## src/rtl/regfile_writeback_arbiter.sv

```systemverilog
// Register-file write-port owner: merges the never-stalling WB stage with a
// FIFO of long-latency (mul/div) results that drain into idle WB slots.
// Also reports pending queued writes to the hazard unit.
module regfile_writeback_arbiter #(
  parameter int unsigned REG_WIDTH = 32,
  parameter int unsigned ADDR_SIZE = 5,
  parameter int unsigned DEPTH     = 4
) (
  input  logic                   clk,
  input  logic                   rst,
  input  logic                   wb_we,
  input  logic [ADDR_SIZE-1:0]   wb_addr,
  input  logic [REG_WIDTH-1:0]   wb_data,
  input  logic                   sec_valid,
  output logic                   sec_ready,
  input  logic [ADDR_SIZE-1:0]   sec_addr,
  input  logic [REG_WIDTH-1:0]   sec_data,
  output logic                   RegWrite,
  output logic [ADDR_SIZE-1:0]   write_register,
  output logic [REG_WIDTH-1:0]   write_data,
  input  logic [ADDR_SIZE-1:0]   query_addr,
  output logic                   query_pending,
  output logic [$clog2(DEPTH):0] fifo_count
);

  localparam int unsigned PTR_W = $clog2(DEPTH);
  localparam int unsigned CNT_W = PTR_W + 1;

  typedef struct packed {
    logic [ADDR_SIZE-1:0] addr;
    logic [REG_WIDTH-1:0] data;
  } entry_t;

  entry_t           mem [DEPTH];
  logic [DEPTH-1:0] valid;
  logic [PTR_W-1:0] wr_ptr;
  logic [PTR_W-1:0] rd_ptr;
  logic [CNT_W-1:0] count;

  logic   full;
  logic   empty;
  logic   wb_active;
  logic   push;
  logic   pop;
  entry_t head;

  // WB with a zero destination is treated as an idle slot.
  assign full      = (count == CNT_W'(DEPTH));
  assign empty     = (count == '0);
  assign wb_active = wb_we && (wb_addr != '0);
  assign sec_ready = !rst && !full;
  // Zero-destination results complete the handshake but are dropped.
  assign push      = sec_valid && sec_ready && (sec_addr != '0);
  assign pop       = !rst && !wb_active && !empty;
  assign head      = mem[rd_ptr];
  assign fifo_count = count;

  // FIFO storage; payload needs no reset since valid bits qualify it.
  always_ff @(posedge clk) begin
    if (push) begin
      mem[wr_ptr] <= entry_t'({sec_addr, sec_data});
    end
  end

  // FIFO control: pointers, occupancy and per-entry valid bits.
  always_ff @(posedge clk) begin
    if (rst) begin
      wr_ptr <= '0;
      rd_ptr <= '0;
      count  <= '0;
      valid  <= '0;
    end else begin
      if (push) begin
        valid[wr_ptr] <= 1'b1;
        wr_ptr        <= wr_ptr + PTR_W'(1);
      end
      if (pop) begin
        valid[rd_ptr] <= 1'b0;
        rd_ptr        <= rd_ptr + PTR_W'(1);
      end
      if (push && !pop) begin
        count <= count + CNT_W'(1);
      end else if (pop && !push) begin
        count <= count - CNT_W'(1);
      end
    end
  end

  // Write-port select: WB first, otherwise the FIFO head, otherwise idle.
  always_comb begin
    RegWrite       = 1'b0;
    write_register = '0;
    write_data     = '0;
    if (!rst) begin
      if (wb_active) begin
        RegWrite       = 1'b1;
        write_register = wb_addr;
        write_data     = wb_data;
      end else if (!empty) begin
        RegWrite       = 1'b1;
        write_register = head.addr;
        write_data     = head.data;
      end
    end
  end

  // Hazard lookup across all queued entries, including the one draining now.
  always_comb begin
    query_pending = 1'b0;
    for (int unsigned i = 0; i < DEPTH; i++) begin
      if (valid[i] && (mem[i].addr == query_addr)) begin
        query_pending = 1'b1;
      end
    end
    if (query_addr == '0) begin
      query_pending = 1'b0;
    end
  end

endmodule
```

## config.mk

```make
export PLATFORM = ihp-sg13g2
export DESIGN_NAME = regfile_writeback_arbiter
export DESIGN_NICKNAME = d
export VERILOG_FILES = /design/src/rtl/regfile_writeback_arbiter.sv
export SDC_FILE = /design/constraint.sdc
export NUM_CORES = 1
export LEC_CHECK = 0
export BUFFER_PORTS_ARGS = -buffer_cell sg13g2_buf_2
export CAP_MARGIN = 20
export CORE_MARGIN = 20
export CORE_UTILIZATION = 57
export DETAILED_ROUTE_END_ITERATION = 8
export PLACE_DENSITY = 0.82
export SYNTH_ARGS = -nofsm -noshare
export SYNTH_HDL_FRONTEND = slang
export SYNTH_SLANG_ARGS = --single-unit
```

## constraint.sdc

```tcl
create_clock -name clk -period 1.45 [get_ports clk]
set_input_delay 0.145 -clock clk [delete_from_list [all_inputs] [get_ports clk]]
set_output_delay 0.145 -clock clk [all_outputs]
set_load 0.02 [all_outputs]
```

Word-level counts from Yosys, hierarchy flattened
Memories as Yosys holds them, arrays and structs flattened. A register that Yosys moved wholly into a read port is not among the register bits.
Cells that the tools add are included.
Storage, ports and cells
  register bits after elaboration: 11
  bits in writable memories: 148
  bits of input ports: 83
  logic and storage cells: 73
  memories kept: 1
Operators by class
  $add $sub $neg: 4
  magnitude comparators: 4
  eq/ne operators: 5
  mux-type cells: 27
  bitwise gates (word level): 3
  reductions and logical operators: 25
Memory list
  mem: depth 4, bits a word 37, read ports 5, clocked after Yosys merged registers in 1, write ports 1, line 34  | entry_t mem [DEPTH];
Operators by type and width (count)
  two-way mux 32 bit: 3
  equality test 5 bit: 4
  two-way mux 5 bit: 3
  logical AND 1 bit: 14
  two-way mux 1 bit: 12
  two-way mux 4 bit: 3
  nonzero test 5 bit: 2
  logical NOT 1 bit: 6
  less-than comparator 2 x 3 -> 1 bit, second input constant: 2
  two-way mux 3 bit: 2
  logical NOT 5 bit: 1
  adder 2 x 1 -> 2 bit, second input constant: 2
  bitwise AND 4 bit: 1
  demux 1 bit (select 2 bit): 2
  greater-or-equal comparator 2 x 1 -> 1 bit, second input constant: 2
  two-way mux 2 bit: 2
  NOT 4 bit: 1
  bitwise OR 4 bit: 1
  adder 3 x 1 -> 3 bit, second input constant: 1
  equality test 3 bit, second input constant: 1
  logical NOT 3 bit: 1
  subtractor 3 x 1 -> 3 bit, second input constant: 1
  nonzero test 2 bit: 1

Longest topological paths before layout
Gate-level depths: netlist (run 1).
  depth after elaboration: 9
  depth in mapped cells: 10
  depth with buffers taken out: 5

Worst setup path before layout (run 1)
No wires, ideal clock.
  kind: reg-to-reg
  from: register count[0], in the netlist fifo_count[0]
  to: register valid[2]
  arrival time: 1.142 ns
  setup slack: 0.169 ns
  cell stages (with the launch flop): 10
  path buffers: 5
  cell sequence: dfrbpq_1 -> buf_8 -> nor2_2 -> a221oi_1 -> buf_4 -> nand3_1 -> buf_4 -> buf_16 -> buf_16 -> a221oi_1
Between the ends
  longest elaborated chain between the ends: 9
RTL lines
  start: declaration: line 38  | logic [CNT_W-1:0] count;
  start signal: assignment: line 82  | count <= count + CNT_W'(1);
  start signal: assignment: line 84  | count <= count - CNT_W'(1);
  equality test 3 bit: line 48  | assign full = (count == CNT_W'(DEPTH));
  logical NOT 1 bit: line 51  | assign sec_ready = !rst && !full;
  logical AND 1 bit: line 51
  logical AND 1 bit (2 in a row): line 53  | assign push = sec_valid && sec_ready && (sec_addr != '0);
  two-way mux 4 bit: line 73  | if (push) begin
  two-way mux 4 bit: line 67  | if (rst) begin
  bitwise AND 4 bit (no source line)
  two-way mux 4 bit *: line 77  | if (pop) begin
  end signal: assignment: line 71  | valid <= '0;
  end signal: indexed assignment: line 74  | valid[wr_ptr] <= 1'b1;
  end signal: indexed assignment: line 78  | valid[rd_ptr] <= 1'b0;
  end: declaration: line 35  | logic [DEPTH-1:0] valid;
Mark *: on every way between the ends. The rest lies on a longest branch, timed or not. The select of a mux whose other input is x is not followed.
A chain may end at the register's enable or synchronous reset.

Final worst setup path (run 1)
  from: register count[0], in the netlist fifo_count[0]
  to: output port write_data[15]
Between the ends
  longest elaborated chain between the ends: 4
RTL lines
  logical NOT 3 bit: line 49  | assign empty = (count == '0);
  two-way mux 32 bit: line 99  | end else if (!empty) begin
  two-way mux 32 bit: line 95  | if (wb_active) begin
  two-way mux 32 bit: line 94  | if (!rst) begin
  end: declaration: line 20  | output logic [REG_WIDTH-1:0] write_data,
No other way between the ends.

==> results of run 1 <==
[layer usage]
metal	global-route usage [%]	vias to the layer above	wire length [µm]
Metal5	0	-	0
Metal4	0.1684	0	570
Metal3	14.32	88	11700
Metal2	25.68	2591	16570
Metal1	-	2913	-
[logic make-up (layout without fill, tap and decap cells)]
logic type,count (synthesis),after routing,synth area share [%]
other cells,1,161,0.04988
xor+xnor,23,23,2.295
flops,161,161,54.21
compound gates,55,55,4.476
buf+inv,54,306,5.312
simple gates,96,96,6.011
mux,181,181,27.65
[state kept, by name (all words and copies together), names as in the netlist, named ones only]
| register | cells |
|---|---|
| mem | 148 |
| valid | 4 |
| fifo_count | 3 |
| rd_ptr | 2 |
| wr_ptr | 2 |
[metrics by stage]
| step | total power, mW | util [%] | setup TNS [ps] | setup WS (ps) |
|---|---|---|---|---|
| 2_1_floorplan | 8.833 | - | 0 | 169.3 |
| 3_3_place_gp | 9.240 | 68.68 | 0 | 5.916 |
| 3_5_place_dp | 9.338 | 68.68 | -699.1 | -36.61 |
| 4_1_cts | 14.28 | 78.92 | -1868 | -75.49 |
| 5_1_grt | 14.74 | 79.48 | -4220 | -145.6 |
| 6_report | 14.29 | 79.48 | -1423 | -61.70 |
[worst max path at each step]
stage | startpoint | to | slack [ps]
6_report | fifo_count[0] | write_data[15] | -60
5_1_grt | fifo_count[0] | write_data[26] | -150
4_1_cts | flip-flop | write_data[16] | -80
2_1_floorplan | fifo_count[0] | valid[2] | 170
3_5_place_dp | sec_addr[3] | mem[0][15] | -40
3_3_place_gp | sec_addr[3] | mem[0][29] | 6
[critical path, delay by kind of cell, from the launching register on]
family                 cells  cell delay [ps]
and+or+nand+nor            3              250
AOI/OAI and AO/OA          1              120
buffers and inverters      5              440
DFF                        1              190
[cell usage in the layout, fill, tap and decap left out, drive strengths merged, types with 8 or more instances in the layout]
cell,Yosys,layout
tiehi,1,161
a21o,35,35
nand3,11,11
buf,45,265
inv,9,10
dlygate4sd3,0,31
mux4,37,37
mux2,144,144
dfrbpq,161,161
xor2,16,16
nor2b,34,34
nor3,8,8
nor2,18,18
[final cells by class]
cell class                 count  share of cell area [%]
tie                          161                   5.952
multi-input combinational    355                   30.39
sequential                   161                   40.21
timing repair buffer         247                   15.51
inverter                       9                  0.2496
clock buffer                  49                   7.662
clock inverter                 1                 0.02773
[where the power goes]
group | total (mW) | switching [mW] | internal [mW]
sequential | 7.59 | 0.377 | 7.21
clock | 4.72 | 1.45 | 3.27
combinational | 1.98 | 0.683 | 1.30
[what timing repair did]
item | CTS | global route
hold endpoints to repair | 119 | 4
setup endpoints to repair | 37 | 66
hold buffers | 30 | 1
resized for setup | 46 | 12
pin swaps | 2 | 5
setup buffers | 21 | 10
==> results.md, run 1 <==
- Status: complete, but fails checks
- Failing checks: fanout limit, setup timing
- Mean post-synth cell area: 25.48 µm²
- Hold Vio Cnt, Final: 0
- Sequential fraction of the synthesis area: around 54%
- Reg-to-Reg End: mem[1][5]
- CP max stage delay: ~190 ps
- Top FF cell, synth: dfrbpq_1
- Port buffer count: 125
- Fmax: ~660 MHz
- Initial Util: between 50% and 60%
- Drt wl/cell: 29.34 µm
- Proportion of layout cells with a drive suffix above 1: 25.53%
- RSZ-0062 raised after global routing: true
- Post-synth top cells: 161 x dfrbpq_1, 144 x mux2_1, 37 x mux4_1, 35 x a21o_1, 34 x nor2b_1
- Library cells used by synthesis: 30
- Clock Pin Slew Worst Setup and Hold Paths: about 30 ps
- Crit. End Element: primary output
- Grt ovf: 0
- CTS buffer count: 49
- Fill count: 863
- Power Dens Cells: 727.8 mW/mm²
- Die footprint: ~0.040 mm²
- Vias post-DR: 5592
- Vias in the first global route: 6184
- Placed cells: between 800 and 900
- Cell row count: 41
- P_leak: 504.6 nW
- Part of the cycle the worst path needs: 104.3%
- Largest net degree at the start of global routing: 17
- Final hold slack: 19.25 ps
- Worst Hold Path EP: mem[1][9]
- Critical path type: flip-flop to primary output
- Final Setup Violations: 30
- Post-route insts no fill: 983
- Final HPWL DP: between 20000 and 25000 µm
- Min-delay src: sec_data[9]
- Placed inst area: 0.01696 mm²
- Worst min path class: input port to flip-flop
- DRC viols: 0
- Area contributors post-synth: dfrbpq_1 54%, mux2_1 18%, mux4_1 9.7%, a21o_1 3.1%, nor2b_1 2.1%
- Critical path launch point type: flip-flop
- Layout Area Growth over Synthesis: 34.92%
- CP arrival: 1370 ps
- Pins Over Slew Limit: 0
- Max Buffers Root-to-Sink: 3
- Footprint of the multi-input gates: 0.005966 mm²
- Worst Hold Depth: 2
- Post-synth top area share: a little over half
- Clock skew: 8.650 ps
- Synth Register Bits: 161
- Max-fanout violation count: 1
- # H-tree levels: 5
- Register area: 0.007893 mm²
- Core box area: about 0.025 mm²
- Slew @ Worst Pin: 245.6 ps
- Ys Warns: 1
- Final net count: around 1100
- Setup WS post-layout: -61.70 ps
- First-pass GRT wire length: 44290 µm
- CTS Root Cell: buf_8
- CTS tree: done
- Cells after synthesis: roughly 570
- Most used cell, CP: buf_8
- Total Wirelength: 28840 µm
- Antenna cells: 0
- Crit-path max FO: 8
- Die width: between 150 and 200 µm
- Die height: 199.8 µm
- Initial DRC Count: 225
- Initial antenna violation count: 0
- Antenna-violating nets left: 0
- Finished Cell Area: 0.01963 mm²
- Num Clock Sinks: roughly 160
- Min cycle time layout: 1512 ps
- Most numerous cell in the Yosys netlist: dfrbpq_1
- Max-slew headroom: 90.20%
- Placer Congestion: between 0.5 and 0.6
- N_taps: 0
- Largest area contributor in the netlist: dfrbpq_1
- FF-to-FF path depth: 8
- Peak VDD IR: 0.005928 V
- Number of vias per cell: between 5 and 6
- Worst skew pair latency: around 380 ps
- Crit path max-delay cell type: dfrbpq_2
- FF-to-FF setup slack: 100 ps
- Total of max-cap violations: 0
- First-pass iteration count of the detailed router: 4
- # IOs: around 130
- Synth Cell Area: 0.01455 mm²
- All-Layer GR Usage: about a tenth
- RR Startpoint: fifo_count[1]
- Crit path required time: 1310 ps
- CP Cell Sequence: buf_8 > or3_1 > nand3b_1 > buf_4 > buf_8 > buf_8 > nor2b_1 > a21o_1 > buf_8
Note: power is estimated with default switching activity, not from simulation.
==> run 2: changes to the inputs <==
- CORE_MARGIN: 20 -> unset
- CORE_UTILIZATION: 57 -> 62
- PLACE_DENSITY: 0.82 -> 0.88
- clock period: 1.45 -> 1.8 ns (I/O delays scaled with it)
==> results.md, run 2 (synthesis results as in run 1) <==
- Worst min path class: input port to flip-flop
- Critical path launch point type: flip-flop
- Die footprint: 0.03542 mm² (-11%)
- Initial Util: 63.04% (+4.1 points)
- Final net count: 1012 (-5.2%)
- Final TNS setup: 0 ps (+1423 ps)
- Crit path max-delay cell type: dfrbpq_1
- Crit path required time: 1620 ps (+310 ps)
- Placement Setup Slack: 130.4 ps (+167.0 ps)
- # H-tree levels: 5 (unchanged)
- Failing checks: fanout limit
- Core box area: 0.02308 mm² (-6.6%)
- RSZ-0062 raised after global routing: false
- CTS buffer count: 49 (unchanged)
- Grt ovf: 0 (unchanged)
- Register area: 0.007887 mm² (about the same)
- Antenna-violating nets left: 0 (unchanged)
- Final Setup Violations: 0 (-100%)
- Worst Hold Depth: 2 (unchanged)
- Vias in the first global route: 5916 (-4.3%)
- CP delay by family, top: buffers and inverters
- Vias post-DR: 5448 (-2.6%)
- Final HPWL DP: 20620 µm (-1.7%)
- DRC viols: 0 (unchanged)
- Initial antenna violation count: 0 (unchanged)
- # IOs: 126 (unchanged)
- Final core utilization: 79.22% (-0.26 points)
- Fmax: ~590 MHz
- Die height: 188.2 µm (-5.8%)
- Top reg by flops: mem
- Max-fanout violation count: 1 (unchanged)
- Placer Congestion: 0.5710 (+4.0%)
- CTS Root Cell: buf_8
- Die width: 188.2 µm (-5.8%)
- Cell row count: 40 (-2.4%)
- Bufs and invs on worst path: 4 (-1)
- FF-to-FF path depth: 8 (unchanged)
- Layout Area Growth over Synthesis: 25.66%
- Hold Vio Cnt, Final: 0 (unchanged)
- Max reg flops: 148 (unchanged)
- Worst skew pair latency: 370 ps (about the same)
- Largest net degree at the start of global routing: 17 (unchanged)
- Port buffer count: 125 (unchanged)
- Worst Hold Path EP: mem[2][30]
- P_leak: 458.4 nW (-9.2%)
- Slew @ Worst Pin: 310.6 ps (+64.95 ps)
- Max Buffers Root-to-Sink: 3 (unchanged)
- Min-delay src: sec_data[30]
- Reg-to-Reg End: valid[1]
- Critical path type: flip-flop to primary output
- Status: complete, but fails checks
- N_taps: 0 (unchanged)
- Total Wirelength: 27790 µm (-3.7%)
- First-pass GRT wire length: 42930 µm (-3.1%)
- First-pass iteration count of the detailed router: 4 (unchanged)
- CP Cell Sequence: buf_2 > or3_1 > nand3b_1 > buf_4 > buf_1 > nor2b_1 > a21o_1 > buf_2
- Fill count: 807 (-6.5%)
- RR Startpoint: fifo_count[0]
- Peak VDD IR: 0.005469 V (-7.7%)
- Most used cell, CP: buf_2
- CP arrival: 1520 ps (+150 ps)
- Proportion of layout cells with a drive suffix above 1: 21.98% (-3.6 points)
- FF-to-FF setup slack: 320 ps (+220 ps)
- Part of the cycle the worst path needs: 94.45%
- Crit-path max FO: 8 (unchanged)
- CTS tree: done
- CP max stage delay: 180 ps (about the same)
- Clock skew: 7.784 ps (-0.8661 ps)
- Crit. End Element: primary output
- Setup WS post-layout: 99.95 ps (+161.6 ps)
- Num Clock Sinks: 161 (unchanged)
- Min cycle time layout: around 1700 ps
- Power Dens Cells: 618.2 mW/mm² (-15%)
- Total of max-cap violations: 0 (unchanged)
- Footprint of the multi-input gates: 0.005882 mm² (-1.4%)
- Max-slew headroom: 87.61% (-2.6 points)
- Drt wl/cell: 29.94 µm (+2.1%)
- All-Layer GR Usage: 10.62% (+0.91 points)
- Clock Pin Slew Worst Setup and Hold Paths: 30 ps (about the same)
- Initial DRC Count: 415 (+84%)
- Pins Over Slew Limit: 0 (unchanged)
- Most frequent cells in the layout: 161 x dfrbpq_1, 161 x tiehi, 145 x buf_2
- Number of vias per cell: 5.871 (+3.2%)
- Antenna cells: 0 (unchanged)
## run 2: cell count changes in the layout (fill, tap and decap cells not counted), moves of 5 or more
cell	before	now
buf_2	136	145
dlygate4sd3_1	31	5
nor2b_2	5	0
buf_8	71	36
nor2b_1	29	34
## run 2: timing repair
item / in CTS / in global routing
pin swaps: 0 / 1
resized for setup: 4 / 6
setup endpoints to repair: 17 / 33
setup buffers: 0 / 4
endpoints found under the hold margin: 3 / 4
hold buffers: 1 / 4
## run 2: worst reg2reg max path, stage delays in order, from the launching register on
cell      delay (ps)
dfrbpq_1         260
nor2_2            80
a221oi_1         160
buf_2            140
nand3_1          160
buf_8            130
buf_1            180
nor2b_1          130
nor3_1           120
## run 2: layout make-up
type | instances | share of cell area (%)
multi-input combinational | 355 | 32.17
sequential | 161 | 43.14
clock buffer | 49 | 8.227
tie | 161 | 6.391
clock inverter | 1 | 0.02977
timing repair buffer | 192 | 9.775
inverter | 9 | 0.2679
## run 2: power breakdown
| group | switching (mW) | internal, mW | total [mW] |
|---|---|---|---|
| Clock | 1.16 | 2.63 | 3.80 |
| Combinational | 0.504 | 0.891 | 1.39 |
| Sequential | 0.305 | 5.81 | 6.11 |
| Total | 1.97 | 9.33 | 11.3 |
## run 2: how the worst max path moves through the flow
stage / slack, ps / cells after the start / startpoint / to
after global routing: 3 / 8 / fifo_count[2] / write_data[4]
final: 100 / 8 / fifo_count[2] / write_data[4]
after floorplan: 520 / 9 / fifo_count[0] / valid[2]
after global placement: 210 / 7 / sec_addr[3] / mem[0][22]
after detailed placement: 130 / 7 / sec_addr[3] / mem[0][27]
after CTS: 4 / 5 / flip-flop / write_data[4]
## run 2: layer usage
layer	wire [µm]	share of wire, %	GRT usage, %	vias to the layer above
Metal4	715	2.6	0.08797	0
Metal5	0	0	0	-
Metal1	-	-	-	2805
Metal2	15990	58	28.83	2515
Metal3	11080	40	15.17	128
## run 2: per-stage QoR
step | hold WS (ps) | area (µm²) | instances | total power [mW]
2_1_floorplan | 269.9 | 15710 | 731 | 7.116
3_3_place_gp | 297.8 | 16640 | 869 | 7.412
3_5_place_dp | 304.7 | 16640 | 869 | 7.500
4_1_cts | 0.03136 | 18170 | 920 | 11.32
5_1_grt | 0.6325 | 18280 | 928 | 11.66
6_report | 23.77 | 18280 | 928 | 11.30
==> run 3: changes to the inputs <==
- ABC_AREA: unset -> 1
- CORE_UTILIZATION: 62 -> 45
- PLACE_DENSITY: 0.88 -> 0.66
==> results.md, run 3 <==
- Library cells used by synthesis: 26 (-13%)
- Peak VDD IR: 0.009395 V (+72%)
- Pins Over Slew Limit: 0 (unchanged)
- Part of the cycle the worst path needs: 91.41% (-3.0 points)
- Placement Setup Slack: 286.6 ps (+156.2 ps)
- CTS buffer count: 49 (unchanged)
- Placed inst area: 0.01740 mm² (+4.6%)
- All-Layer GR Usage: 8.258% (-2.4 points)
- CTS Root Cell: buf_8
- Sequential fraction of the synthesis area: 52.70% (-1.5 points)
- FF-to-FF setup slack: 380 ps (+60 ps)
- Synth Cell Area: 0.01497 mm² (+2.9%)
- Min cycle time layout: 1645 ps (-54.59 ps)
- Design Power: 10.79 mW (-4.6%)
- Fill count: 1749 (+120%)
- Final TNS setup: 0 ps (unchanged)
- Critical path type: flip-flop to primary output
- Num Clock Sinks: 161 (unchanged)
- Final net count: 1520 (+50%)
- P_leak: 917.2 nW (+100%)
- Proportion of layout cells with a drive suffix above 1: 14.62% (-7.4 points)
- Max-slew headroom: 90.99% (+3.4 points)
- Port buffer count: 125 (unchanged)
- Total of max-cap violations: 0 (unchanged)
- RSZ-0062 raised after global routing: false
- Cell row count: 47 (+18%)
- Max-fanout violation count: 1 (unchanged)
- First-pass GRT wire length: 46440 µm (+8.2%)
- Number of vias per cell: 5.192 (-12%)
- CTS tree: done
- Fmax: 607.7 MHz (+3.3%)
- Crit path required time: 1620 ps (about the same)
- Total Wirelength: 29360 µm (+5.6%)
- Crit. End Element: primary output
- Post-CTS Repair Setup Buffers: 0 (unchanged)
- Max reg flops: 148 (unchanged)
- Core box area: 0.03232 mm² (+40%)
- Die footprint: 0.04725 mm² (+33%)
- Area contributors post-synth: dfrbpq_1 53%, o21ai_1 16%, a21oi_1 7.0%, nand2_1 6.4%, inv_1 5.9%
- Post-route insts no fill: 1436 (+55%)
- Placed cells: 1350 (+55%)
- Setup WS post-layout: 154.5 ps (+54.59 ps)
- Clock skew: 9.863 ps (+2.079 ps)
- Post-synth top area share: 52.70% (-1.5 points)
- # IOs: 126 (unchanged)
- Initial antenna violation count: 0 (unchanged)
- Layout Area Growth over Synthesis: 30.61%
- Most numerous cell in the Yosys netlist: o21ai_1
- Antenna cells: 0 (unchanged)
- Power Dens Cells: 551.8 mW/mm² (-11%)
- Critical path launch point type: flip-flop
- Worst min path class: input port to flip-flop
- Most common cell after layout, fill and taps aside: o21ai_1
- DRC viols: 0 (unchanged)
- Top FF cell, synth: dfrbpq_1
- Initial DRC Count: 269 (-35%)
- Ys Warns: 1 (unchanged)
- Die width: 217.4 µm (+16%)
- Mean post-synth cell area: 14.62 µm² (-43%)
- # H-tree levels: 5 (unchanged)
- Clock Pin Slew Worst Setup and Hold Paths: 30 ps (about the same)
- Final HPWL DP: 22940 µm (+11%)
- Max Buffers Root-to-Sink: 3 (unchanged)
- Initial Util: 46.31% (-17 points)
- Worst skew pair latency: 370 ps (about the same)
- Vias in the first global route: 7565 (+28%)
- Vias post-DR: 7456 (+37%)
- Cells after synthesis: 1024 (+79%)
- Slew @ Worst Pin: 226.0 ps (-84.54 ps)
- Most frequent cells in the layout: 268 x o21ai_1, 161 x inv_1, 161 x tiehi
- Top reg by flops: mem
- Crit-path max FO: 8 (unchanged)
- Synth Register Bits: 161 (unchanged)
- Largest net degree at the start of global routing: 17 (unchanged)
- Final core utilization: 60.48% (-19 points)
- CP arrival: 1470 ps (-50 ps)
- Final Setup Violations: 0 (unchanged)
- Drt wl/cell: 20.44 µm (-32%)
- Failing checks: fanout limit
- Antenna-violating nets left: 0 (unchanged)
- Final hold slack: 39.30 ps (+15.53 ps)
- First-pass iteration count of the detailed router: 4 (unchanged)
- Largest area contributor in the netlist: dfrbpq_1
- Grt ovf: 0 (unchanged)
- Finished Cell Area: 0.01955 mm² (+6.9%)
- Status: complete, but fails checks
- N_taps: 0 (unchanged)
- Die height: 217.4 µm (+16%)
- Hold Vio Cnt, Final: 0 (unchanged)
- Post-synth top cells: 268 x o21ai_1, 162 x inv_1, 161 x dfrbpq_1, 131 x nand2_1, 115 x a21oi_1
- Placer Congestion: 0.5302 (-7.1%)
## run 3: cell count changes after synthesis, sizes merged, moves of 4 or more
| cell | delta |
|---|---|
| inv | +155 |
| mux2 | -144 |
| o21ai | +263 |
| nor4 | -7 |
| mux4 | -37 |
| xor2 | -11 |
| buf | +23 |
| a21oi | +108 |
| a21o | -35 |
| nor2b | -28 |
| nand2 | +126 |
| nor2 | +50 |
| xnor2 | -4 |
## run 3: critical path, stage by stage (launching register included)
cell	delay, ps
dfrbpq_2	230
buf_1	210
buf_1	210
o21ai_1	120
a21oi_1	80
o21ai_1	70
o21ai_1	50
buf_2	130
## run 3: power by group
group / internal [mW] / switching, mW
clock network: 2.63 / 1.18
logic: 0.472 / 0.630
registers: 5.63 / 0.238
## run 3: path summary, 6_finish.rpt
path,to,startpoint,cells past startpoint
worst min register to register,mem[0][25],mem[0][25],2
worst max register to register,mem[3][24],fifo_count[0],10
worst max-delay path,write_data[20],flip-flop,7
worst min-delay path,mem[3][36],sec_addr[4],3
## run 3: layout make-up
class | instances | area, µm² | area share [%]
inverters | 164 | 910.8 | 4.659
repair buffers | 270 | 2620 | 13.40
clock inverters | 1 | 5.443 | 0.02784
clock buffers | 49 | 1504 | 7.694
multi-input cells | 630 | 5447 | 27.86
tie cells | 161 | 1168 | 5.977
flip-flops and latches | 161 | 7893 | 40.38
## run 3: cells by family after synthesis
group	count (synthesis)	synth area share, %
compound gates	389	23.70
xor+xnor	8	0.7759
buf+inv	232	10.92
flops	161	52.70
other cells	1	0.04849
simple gates	233	11.86
## run 3: routing by layer
metal | wire (µm) | part of all wire [%] | track usage [%] | up-vias
Metal2 | 16150 | 55 | 20.51 | 3231
Metal4 | 498 | 1.7 | 0 | 3
Metal1 | - | - | - | 4128
Metal5 | 9 | 0.031 | 0 | -
Metal3 | 12700 | 43 | 13.29 | 94
## run 3: timing repair
item | 4_1_cts | 5_1_grt
hold endpoints to repair | 37 | 0
cloned | 0 | 0
gates resized for setup | 4 | 12
hold buffers | 36 | 0
setup endpoints to repair | 17 | 33
